[src/rtl/jk_mod_updown_counter_pkg.sv]
// Shared defaults for the modulo-N JK up/down counter.
// Holds the default geometry used by the top and its cell.
package jk_mod_updown_counter_pkg;

   localparam int DEF_WIDTH   = 4;
   localparam int DEF_MODULUS = 10;

   // Set-only drive for one JK cell: J is high only for a 0 -> 1 move.
   function automatic logic jk_set(input logic nxt, input logic q_bar);
      return nxt & q_bar;
   endfunction

   // Clear-only drive for one JK cell: K is high only for a 1 -> 0 move.
   function automatic logic jk_clr(input logic nxt, input logic q);
      return ~nxt & q;
   endfunction

endpackage

[src/rtl/jk_mod_updown_counter_jk_ff_cell.sv]
// Single JK flip-flop storage cell with synchronous active-high reset.
// Ports: clk, reset, j, k in; q, q_bar out.
module jk_ff_cell (
   input  logic clk,
   input  logic reset,
   input  logic j,
   input  logic k,
   output logic q,
   output logic q_bar
);

   always_ff @(posedge clk) begin
      if (reset) begin
         q <= 1'b0;
      end else begin
         case ({j, k})
            2'b00:   q <= q;
            2'b01:   q <= 1'b0;
            2'b10:   q <= 1'b1;
            default: q <= ~q;
         endcase
      end
   end

   assign q_bar = ~q;

endmodule

[src/rtl/jk_mod_updown_counter.sv]
// Modulo-N up/down counter built from JK cells, with cascade carry (tc),
// wrap pulse and illegal-load pulse. Ports: clk, reset, en, up_dn, load,
// load_val in; count, tc, wrap, load_err out.
module jk_mod_updown_counter
   import jk_mod_updown_counter_pkg::*;
#(
   parameter int WIDTH   = DEF_WIDTH,
   parameter int MODULUS = DEF_MODULUS
) (
   input  logic             clk,
   input  logic             reset,
   input  logic             en,
   input  logic             up_dn,
   input  logic             load,
   input  logic [WIDTH-1:0] load_val,
   output logic [WIDTH-1:0] count,
   output logic             tc,
   output logic             wrap,
   output logic             load_err
);

   localparam logic [WIDTH-1:0] TC_UP = WIDTH'(MODULUS - 1);

   logic [WIDTH-1:0] nxt;
   logic [WIDTH-1:0] j;
   logic [WIDTH-1:0] k;
   logic [WIDTH-1:0] q_bar;
   logic             load_ok;
   logic             at_top;
   logic             at_bot;

   assign load_ok = (32'(load_val) < MODULUS);
   assign at_top  = (count == TC_UP);
   assign at_bot  = (count == '0);

   // Explicit compare at both ends, so no 2**WIDTH rollover is relied on.
   always_comb begin
      nxt = count;
      if (load) begin
         nxt = load_ok ? load_val : '0;
      end else if (en) begin
         if (up_dn) nxt = at_top ? '0 : count + 1'b1;
         else       nxt = at_bot ? TC_UP : count - 1'b1;
      end
   end

   // Each bit is set, cleared or held; the toggle code never appears.
   always_comb begin
      j = '0;
      k = '0;
      for (int i = 0; i < WIDTH; i++) begin
         j[i] = jk_set(nxt[i], q_bar[i]);
         k[i] = jk_clr(nxt[i], count[i]);
      end
   end

   assign tc = en & ~load &
               ((up_dn & at_top) | (~up_dn & at_bot));

   // tc already excludes load, so a wrap is exactly an enabled terminal edge.
   always_ff @(posedge clk) begin
      if (reset) begin
         wrap     <= 1'b0;
         load_err <= 1'b0;
      end else begin
         wrap     <= tc;
         load_err <= load & ~load_ok;
      end
   end

   for (genvar i = 0; i < WIDTH; i++) begin : g_cell
      jk_ff_cell u_cell (
         .clk   (clk),
         .reset (reset),
         .j     (j[i]),
         .k     (k[i]),
         .q     (count[i]),
         .q_bar (q_bar[i])
      );
   end

   a_no_toggle : assert property (
      @(posedge clk) disable iff (reset) ((j & k) == '0));

   a_in_range : assert property (
      @(posedge clk) disable iff (reset) (32'(count) < MODULUS));

endmodule

[config.mk]
export PLATFORM = asap7
export DESIGN_NAME = jk_mod_updown_counter
export DESIGN_NICKNAME = d
export VERILOG_FILES = /design/src/rtl/jk_mod_updown_counter_pkg.sv /design/src/rtl/jk_mod_updown_counter_jk_ff_cell.sv /design/src/rtl/jk_mod_updown_counter.sv
export SDC_FILE = /design/constraint.sdc
export NUM_CORES = 1
export LEC_CHECK = 0
export ABC_AREA = 1
export BUFFER_PORTS_ARGS = -buffer_cell BUFx4_ASAP7_75t_R
export CAP_MARGIN = 30
export CORE_MARGIN = 1
export CORE_UTILIZATION = 40
export CORNER = BC
export DETAILED_ROUTE_END_ITERATION = 6
export GPL_TIMING_DRIVEN = 1
export HOLD_SLACK_MARGIN = 3.0
export PLACE_DENSITY = 0.64
export SETUP_SLACK_MARGIN = 2.0
export SYNTH_ARGS = -nofsm -noshare
export SYNTH_HDL_FRONTEND = slang
export SYNTH_HIERARCHICAL = 1
export SYNTH_MINIMUM_KEEP_SIZE = 0
export SYNTH_SLANG_ARGS = --single-unit
[constraint.sdc]
# times in ps, capacitances in fF
create_clock -name clk -period 405 [get_ports clk]
set_input_delay 20.25 -clock clk [delete_from_list [all_inputs] [get_ports clk]]
set_output_delay 20.25 -clock clk [all_outputs]
set_load 10 [all_outputs]
==> impl_metrics.py, run 1 <==
metrics = {
    "clock_tree": {
        "cts_htree_levels": 1,
        "tritoncts": "built",
        "cts_hold_buffers": 0,
        "cts_num_sinks": 6,
        "ctsResizeCount": 0,
        "cts_max_path_buffers": 2,
        "cts.repair_timing.setup_buffer_count": 0,
        "clk_latency_ps": 27,
        "tritoncts.num_buffers": 3,
        "clkSlewWorstSetupHoldPaths_ps": 10,
        "cts.root.buffer_cell": "BUFx2",
    },
    "synthesis": {
        "synth_cell_type_count": 24,
        "synth.avg_cell_area_um2": 0.106,
        "synth_top_area_cell": "DFFHQNx1",
        "synth_warnings": 36,
        "ys_top_cells_by_area": "DFFHQNx1, NOR2x2, OAI21x1, NOR2x1, INVx1",
        "seq_cells_post_synth": 6,
        "synthesized_area_um2": 11.6,
        "seq_area_frac_synth_pct": 15.1,
        "synth_fp_nets": 118,
        "syn-instance-count": 109,
        "yosys.area.top_type_share_pct": 15.1,
    },
    "sta": {
        "totalNegativeSetupSlack_ps": 0,
        "report.final.hold_viol_count": 0,
        "fin_crit_ps": 207,
        "final.hold.worst_slack_ps": 12.9,
        "relative_slew_margins_pct": 87.9,
        "max_freq_mhz": 4820,
        "report.final.slew_viol_count": 0,
        "clock_skew_ps": 1.64,
        "layout_setup_ws_ps": 198,
        "finalCritPeriodShare_pct": 51.2,
        "worst_slew_pin_slew_ps": 38.7,
        "timing.final.setup_violations": 0,
        "grt_setup_unrepaired": "no",
    },
    "worst_setup_path": {
        "critical_path.endpoint_type": "output port",
        "timing.critical_path.fanout_max": 9,
        "start_kind": "flop",
        "cp_data_required_time_ps": 385,
        "crit_arrival_ps": 187,
        "worst_r2r_path_depth": 10,
        "critical_path_class": "flop to output port",
        "reg2reg_setup_slack_ps": 214,
    },
    "floorplanning": {
        "ios": 16,
        "core_box_area_um2": 27.4,
        "floorplan.die_area_um2": 54.4,
        "rows": 19,
        "dieWidth_um": 7.38,
        "die-height_um": 7.38,
        "initial_core_utilization_pct": 42.2,
    },
    "place": {
        "placer_s_final_routability_congestion_estimate": 0.479,
        "total_of_buffers_placed_on_input_and_output_ports": 15,
        "dpl-instance-area_um2": 13.8,
        "dp_hpwl_um": 167,
        "preCtsSetupSlack_ps": 210,
    },
    "cells_and_area": {
        "fin_util_pct": 51.0,
        "nets": 134,
        "mostFrequentLayoutCells": "INVx1, BUFx4, NOR2x1, OAI21x1, NOR2x2",
        "areaGrowthSynthToFinish_pct": 20.9,
        "layout.cells.most_common": "INVx1",
        "number_of_inserted_diodes": 0,
        "filler_cells": 167,
        "drive_above_1_share_pct": 38.2,
        "fin_area_um2": 14.0,
    },
    "routing": {
        "finalWirelength_um": 184,
        "detailedRoute.firstIterationViolations": 4,
        "ant_nets": 0,
        "wl_per_cell_um": 1.14,
        "dr_total_vias": 827,
        "via_count_normalized_by_instance_count": 5.14,
        "route.detailed.drc": 0,
        "dr.pass1.iters": 2,
    },
    "grt": {
        "grt_usage_pct": 4.98,
        "overflow": 0,
        "first_global_vias": 877,
        "grt_first_pass_wirelength_um": 342,
        "grt_start_max_net_pins": 10,
    },
    "min_path": {
        "hold_path.class": "input pin to flop",
        "number_of_instances_on_the_worst_hold_path": 2,
    },
    "pwr": {
        "power.density_nw_per_um2": 8450,
        "total_leakage_power_nw": 8.16,
        "ir_drop_v": 0.00259,
    },
    "outcome": {
        "status": "completed",
    },
    "run": {
        "maxCapViolations": 0,
    },
}
==> registers in the layout, indices dropped and copies added (netlist names) <==
register and cells:
g_cell.u_cell/q 4, load_err 1, wrap 1
==> worst max-delay path, stage by stage, from the launching register on <==
cell and delay (ps):
DFFHQNx1 50, INVx4 16, NOR2x2 17, NAND2x2 7, OAI21x1 15, AND3x2 25
BUFx4 25
==> metrics by stage <==
stage               cells  total power, mW
finish                161            0.118
global route          161            0.122
CTS                   161            0.119
detailed placement    158            0.100
global placement      158            0.100
floorplan             109           0.0915
==> kinds of logic (layout without fill, tap and decap cells) <==
group | Yosys count | count (layout) | share of synthesized area, %
flops | 6 | 6 | 15.1
simple gates | 45 | 45 | 43.5
compound gates | 25 | 25 | 24.4
buf+inv | 33 | 47 | 17.0
==> synthesized netlist by cell type, drive strengths merged <==
| master | count |
|---|---|
| INV | 29 |
| NOR2 | 24 |
| OAI21 | 13 |
| NAND2 | 8 |
| AOI21 | 7 |
| DFFHQN | 6 |
| AND2 | 4 |
| BUF | 4 |
| AND3 | 3 |
| AO21 | 2 |
| NAND3 | 2 |
| NOR3 | 2 |
| OA21 | 2 |
| AND4 | 1 |
| AO32 | 1 |
| OR4 | 1 |
==> final cells by class <==
cell class | instances | area (um2) | share of cell area, %
clock buffers | 3 | 0.219 | 1.56
inverters | 29 | 1.53 | 10.9
multi-input cells | 70 | 7.86 | 56.1
flip-flops and latches | 6 | 1.75 | 12.5
well taps | 38 | 1.11 | 7.92
repair buffers | 15 | 1.53 | 10.9
==> final timing paths <==
path / from / end
setup / recovery: g_cell[0].u_cell/q$_SDFFE_PP0N_ / tc
hold / removal: load_val[3] / load_err$_SDFF_PP0_
setup reg to reg: g_cell[2].u_cell/q$_SDFFE_PP0N_ / g_cell[3].u_cell/q$_SDFFE_PP0N_
hold reg to reg: g_cell[0].u_cell/q$_SDFFE_PP0N_ / g_cell[0].u_cell/q$_SDFFE_PP0N_
==> where the power goes <==
| part | switching, mW | internal (mW) |
|---|---|---|
| logic | 0.0458 | 0.0243 |
| registers | 0.00342 | 0.0258 |
| clock network | 0.00909 | 0.00989 |
==> routing by layer <==
layer / up-vias / routed length (um) / track usage [%]
M7: - / 0 / 0
M5: 0 / 7 / 1.22
M1: 360 / - / -
M2: 431 / 67 / 9.65
M4: 14 / 8 / 2.08
M3: 22 / 100 / 11.1
M6: 0 / 0 / 0
Note: power is estimated with default switching activity, not from simulation.
==> inputs of run 2 (changes only) <==
- ABC_AREA: 1 -> 0
- PLACE_DENSITY: 0.64 -> 0.67
- clock period: 405 -> 170 ps (I/O delays scaled with it)
==> run 2 against run 1 <==
  * The flow now finishes with violations (setup timing)
  * Highest routed layer unchanged
  * Largest power group unchanged
  * Non-clock buffer count grew 17
  * Combinational power rose to 2.7 times the previous value
  * Critical path depth unchanged
==> impl_metrics.py, run 2 <==
metrics = {
    "synthesis": {
        "ys_top_cells_by_area": "DFFHQNx1, OA21x2, AOI21x1, AND3x1, INVx1",
        "synth-main-ff-cell": "DFFHQNx1",
        "synth_compound_gate_area_share_pct": 26.4,
        "simple_gate_area_share_of_the_yosys_netlist_pct": 37.0,
        "synth_xor_xnor_area_share_pct": 3.44,
        "synthTopCellsByCount": "OA21x2, INVx1",
        "synth_fa_ha_area_share_pct": 0,
        "synth_top_area_cell": "DFFHQNx1",
        "asyncSetResetFlopFracSynth_pct": 0,
        "synth_fp_nets": 95,
        "syn-instance-count": 86,
        "yosys.area.top_type_share_pct": 18.8,
        "seq_area_frac_synth_pct": 18.8,
        "synthesized_area_um2": 9.33,
        "synth_warnings": 36,
        "synth_comb_area_leader": "simple AND/OR/NAND/NOR gates",
        "dominant_cell_by_count_in_the_synthesized_netlist": "OA21x2",
        "synth_cell_type_count": 27,
        "synth.avg_cell_area_um2": 0.109,
        "seq_cells_post_synth": 6,
    },
    "outcome": {
        "violations_in_the_final_reports": "setup timing",
        "status": "finished with violations",
    },
    "sta": {
        "report.final.hold_viol_count": 0,
        "max_freq_mhz": 5630,
        "worst_slew_pin_slew_ps": 35.1,
        "clock_skew_ps": 2.98,
        "relative_slew_margins_pct": 89.0,
        "fin_crit_ps": 178,
        "finalCritPeriodShare_pct": 105,
        "report.final.slew_viol_count": 0,
        "layout_setup_ws_ps": -7.72,
        "timing.final.setup_violations": 2,
        "grt_setup_unrepaired": "yes",
    },
    "clock_tree": {
        "clk_latency_ps": 28,
        "tritoncts": "built",
        "clkSlewWorstSetupHoldPaths_ps": 13,
        "cts_num_sinks": 6,
        "cts_htree_levels": 1,
        "tritoncts.num_buffers": 3,
        "cts.root.buffer_cell": "BUFx2",
        "cts_max_path_buffers": 2,
    },
    "grt": {
        "globalRoutem2Util_pct": 12.3,
        "gr-usage-m3_pct": 10.3,
        "grt_usage_pct": 5.64,
        "first_global_vias": 747,
        "grt_start_max_net_pins": 11,
        "groute.layer.m4.usage_pct": 2.38,
        "grt_first_pass_wirelength_um": 315,
        "grt-busiest-layer": "M2",
        "overflow": 0,
    },
    "routing": {
        "dr.pass1.iters": 2,
        "ant_nets": 0,
        "dr_total_vias": 817,
        "wl_per_cell_um": 1.26,
        "via_count_normalized_by_instance_count": 5.38,
        "route.detailed.drc": 0,
        "finalWirelength_um": 192,
        "detailedRoute.firstIterationViolations": 13,
    },
    "place": {
        "dp_hpwl_um": 142,
        "total_of_buffers_placed_on_input_and_output_ports": 15,
        "placer_s_final_routability_congestion_estimate": 0.461,
        "dpl-instance-area_um2": 12.3,
    },
    "floorplanning": {
        "rows": 17,
        "dieWidth_um": 6.83,
        "core_box_area_um2": 21.8,
        "die-height_um": 6.83,
        "floorplan.die_area_um2": 46.6,
        "initial_core_utilization_pct": 42.8,
        "ios": 16,
    },
    "run": {
        "maxCapViolations": 0,
    },
    "worst_setup_path": {
        "cp_data_required_time_ps": 162,
        "top_delay_family_on_crit_path": "simple AND/OR/NAND/NOR gates",
        "timing.critical_path.fanout_max": 4,
        "cpMostUsedCell": "BUFx6f",
        "worst_path_largest_cell_delay_ps": 43,
        "crit_chain": "INVx3, BUFx6f, AND3x1, AO21x1, AND4x2, BUFx6f",
        "start_kind": "flop",
        "critical_path_class": "flop to output port",
        "buffering_stage_count_on_the_worst_path_with_inverters_included": 3,
        "critical_path.endpoint_type": "output port",
        "cell_type_of_the_slowest_stage_on_the_worst_timing_path": "DFFHQNx1",
        "crit_arrival_ps": 169,
    },
    "cells_and_area": {
        "nets": 128,
        "fin_area_um2": 13.4,
        "layout.cells.most_common": "BUFx4",
        "number_of_flip_flops_in_the_largest_register": 4,
        "drive_above_1_share_pct": 60.2,
        "regMostFlops": "g_cell.u_cell/q",
        "fin_util_pct": 61.5,
        "mostFrequentLayoutCells": "BUFx4, OA21x2, BUFx3, INVx1",
        "number_of_inserted_diodes": 0,
        "areaGrowthSynthToFinish_pct": 43.8,
        "reg.largest.list": "g_cell.u_cell/q x4, load_err x1, wrap x1",
    },
    "pwr": {
        "power.density_nw_per_um2": 23200,
        "total_leakage_power_nw": 9.65,
        "ir_drop_v": 0.00743,
    },
    "min_path": {
        "hold_path.class": "input pin to flop",
    },
}
==> run 2: cell types whose count changed after synthesis, sizes merged, moves of 4 or more <==
cell,delta
NOR2,-16
AND3,+4
OR2,+4
OAI21,-12
INV,-14
OA21,+11
==> run 2: cell type report <==
class                   count  area (um2)
clock buffers               4       0.292
well taps                  34       0.991
inverters                  15       0.860
fillers                   134        8.40
flip-flops and latches      6        1.76
repair inverters            1      0.0437
repair buffers             32        3.22
multi-input cells          60        6.24
==> run 2: cells by family (layout without fill, tap and decap cells) <==
logic type	after synthesis	after routing
buf+inv	20	52
xor+xnor	2	2
compound gates	23	23
simple gates	35	35
flops	6	6
==> run 2: metal layers <==
metal	up-vias	wire length [um]
M1	346	-
M2	408	69
M3	52	95
M4	11	18
M5	0	9
M6	0	0
M7	-	0
==> run 2: power breakdown <==
part	leakage, nW	internal [mW]	total [mW]	switching, mW
combinational	8.46	0.0935	0.187	0.0932
sequential	1.01	0.0639	0.0705	0.00660
clock	0.174	0.0309	0.0546	0.0236
total	9.65	0.188	0.312	0.123
==> run 2: stage by stage <==
stage                     TNS (ps)  instances  setup WS (ps)  hold WS [ps]  power [mW]
final                        -11.1        152          -7.72          4.69       0.312
after global routing         -21.3        152          -13.3          3.72       0.322
after CTS                    -7.58        148          -7.58          4.44       0.305
after detailed placement     -2.21        140          -2.21          24.8       0.240
after global placement       -1.12        140          -1.12          24.6       0.240
after floorplan              -89.2         86          -25.4          3.23       0.205
==> run 2: worst reg2reg max path: stages, from the launching register on <==
cell and delay (ps):
DFFHQNx2 47, INVx4 14, BUFx6f 15, AND3x1 16, OA21x2 16, OA21x2 17, NOR3x1 10, OR2x2 18
AOI21x1 8
==> run 2: timing repair <==
| item | in CTS | in global routing |
|---|---|---|
| setup endpoints to repair | 3 | 4 |
| resized for setup | 6 | 1 |
| setup buffers | 3 | 3 |
| hold buffers | 1 | 0 |
| pin swaps | 2 | 3 |
| endpoints found under the hold margin | 4 | 0 |
| gates cloned | 0 | 1 |
==> run 2: worst paths after layout <==
kind	start	to	slack (ps)	depth (start not counted)
worst max-delay path	g_cell[3].u_cell/q$_SDFFE_PP0N_	tc	-8	6
worst min-delay path	reset	g_cell[1].u_cell/q$_SDFFE_PP0N_	5	3
worst max register to register	g_cell[0].u_cell/q$_SDFFE_PP0N_	g_cell[2].u_cell/q$_SDFFE_PP0N_	-3	8
worst min register to register	g_cell[3].u_cell/q$_SDFFE_PP0N_	g_cell[3].u_cell/q$_SDFFE_PP0N_	63	3
==> inputs of run 3 (changes only) <==
- BUFFER_PORTS_ARGS: -buffer_cell BUFx4_ASAP7_75t_R -> -buffer_cell BUFx2_ASAP7_75t_R
- GPL_TIMING_DRIVEN: 1 -> 0
- SLEW_MARGIN: default -> 20
==> run 3 against run 2 <==
  * Final area shrank 5.3%
  * Sequential cell count unchanged
  * Cell count shrank 3.9%
  * Register-to-register slack improved by 2 ps
  * Combinational power decreased by 11%
  * First-iteration DRC count down 31%
  * Clock skew down 1.0 ps
  * Worst hold slack better by 0.31 ps
  * Clock power fell by 5.3%
  * The run still ends with setup timing unresolved
  * Largest cell class unchanged
==> impl_metrics.py, run 3 (synthesized netlist as in run 2, its figures left out) <==
metrics = {
    "routing": {
        "route.detailed.drc": 0,
        "ant_nets": 0,
        "detailedRoute.firstIterationViolations": 9,
        "wl_per_cell_um": 1.23,
        "dr.pass1.iters": 2,
        "dr_total_vias": 779,
        "finalWirelength_um": 180,
        "via_count_normalized_by_instance_count": 5.34,
    },
    "worst_setup_path": {
        "cp_data_required_time_ps": 162,
        "critical_path.endpoint_type": "output port",
        "timing.critical_path.fanout_max": 7,
        "critical_path_class": "flop to output port",
        "start_kind": "flop",
        "worst_path_largest_cell_delay_ps": 47,
        "cell_type_of_the_slowest_stage_on_the_worst_timing_path": "DFFHQNx2",
        "crit_arrival_ps": 167,
        "crit_chain": "INVx4, AND3x1, AO21x1, AND4x2, BUFx6f",
    },
    "cells_and_area": {
        "fin_util_pct": 58.2,
        "areaGrowthSynthToFinish_pct": 36.1,
        "nets": 122,
        "number_of_inserted_diodes": 0,
        "drive_above_1_share_pct": 63.4,
        "reg.largest.list": "g_cell.u_cell/q x4, load_err x1, wrap x1",
        "number_of_flip_flops_in_the_largest_register": 4,
        "regMostFlops": "g_cell.u_cell/q",
        "layout.cells.most_common": "BUFx2",
        "mostFrequentLayoutCells": "BUFx2, OA21x2, BUFx3, INVx1",
    },
    "sta": {
        "finalCritPeriodShare_pct": 103,
        "report.final.hold_viol_count": 0,
        "relative_slew_margins_pct": 88.8,
        "fin_crit_ps": 175,
        "max_freq_mhz": 5710,
        "layout_setup_ws_ps": -5.00,
        "timing.final.setup_violations": 3,
        "grt_setup_unrepaired": "yes",
        "final.hold.worst_slack_ps": 5.00,
        "clock_skew_ps": 1.97,
        "worst_slew_pin_slew_ps": 35.9,
        "report.final.slew_viol_count": 0,
    },
    "grt": {
        "first_global_vias": 722,
        "grt_start_max_net_pins": 11,
        "grt_first_pass_wirelength_um": 294,
        "overflow": 0,
        "grt_usage_pct": 5.19,
    },
    "clock_tree": {
        "cts.root.buffer_cell": "BUFx2",
        "clkSlewWorstSetupHoldPaths_ps": 11,
        "tritoncts": "built",
        "cts_num_sinks": 6,
        "cts_max_path_buffers": 2,
        "tritoncts.num_buffers": 3,
        "clk_latency_ps": 27,
        "cts_htree_levels": 1,
    },
    "pwr": {
        "power.density_nw_per_um2": 22900,
        "total_leakage_power_nw": 8.95,
        "post_layout_total_power_uw": 291,
        "ir_drop_v": 0.00610,
    },
    "place": {
        "preCtsSetupSlack_ps": -17.9,
        "placer_s_final_routability_congestion_estimate": 0.458,
        "dp_hpwl_um": 135,
        "total_of_buffers_placed_on_input_and_output_ports": 13,
    },
    "min_path": {
        "hold_path.class": "input pin to flop",
    },
    "floorplanning": {
        "ios": 16,
        "die-height_um": 6.83,
        "dieWidth_um": 6.83,
        "core_box_area_um2": 21.8,
        "floorplan.die_area_um2": 46.6,
        "rows": 17,
        "initial_core_utilization_pct": 42.8,
    },
    "run": {
        "maxCapViolations": 0,
    },
    "outcome": {
        "status": "finished with violations",
        "violations_in_the_final_reports": "setup timing",
    },
}
run 3: through the flow:
stage	instances	TNS, ps	cell area [um2]
after floorplan	86	-89.2	9.56
after global placement	133	-44.3	11.5
after detailed placement	133	-45.8	11.5
after CTS	144	-4.21	12.4
after global routing	146	-21.0	12.7
final	146	-7.57	12.7
run 3: final timing paths:
path                                                         to  slack [ps]                            start  cells after the start
worst max-delay path                                         tc          -5  g_cell[0].u_cell/q$_SDFFE_PP0N_                      5
worst max register to register  g_cell[3].u_cell/q$_SDFFE_PP0N_          -1  g_cell[0].u_cell/q$_SDFFE_PP0N_                      8
worst min-delay path                        load_err$_SDFF_PP0_           5                      load_val[3]                      3
worst min register to register  g_cell[3].u_cell/q$_SDFFE_PP0N_          67  g_cell[3].u_cell/q$_SDFFE_PP0N_                      3
run 3: layer usage:
metal | share of wire, % | wire [um] | track usage [%]
M4 | 6.1 | 11 | 1.24
M3 | 48 | 86 | 10.2
M5 | 5.6 | 10 | 3.02
M7 | 0 | 0 | 0
M6 | 0 | 0 | 0
M2 | 40 | 72 | 11.0
run 3: area by class of cell:
type                    instances  area [um2]
repair buffers                 25        2.13
fillers                       133        9.11
clock buffers                   4       0.292
flip-flops and latches          6        1.81
well taps                      34       0.991
multi-input cells              60        6.30
plain buffers                   2       0.292
inverters                      15       0.889
run 3: repair_timing:
item | CTS | global route
pin swaps | 7 | 2
gates resized for setup | 10 | 2
endpoints found under the setup margin | 4 | 4
setup buffers | 8 | 2
hold endpoints to repair | 5 | 0
hold buffers | 2 | 0
run 3: where the power goes:
group / switching, mW / total (mW) / internal, mW
Clock: 0.0208 / 0.0517 / 0.0309
Combinational: 0.0905 / 0.167 / 0.0763
Sequential: 0.00706 / 0.0723 / 0.0652
Total: 0.118 / 0.291 / 0.172
run 3: critical path: cells and delay by family (launching register included):
kind | cells | cell delay, ps
compound gates | 1 | 12
buf+inv | 2 | 31
flops | 1 | 47
simple gates | 2 | 46
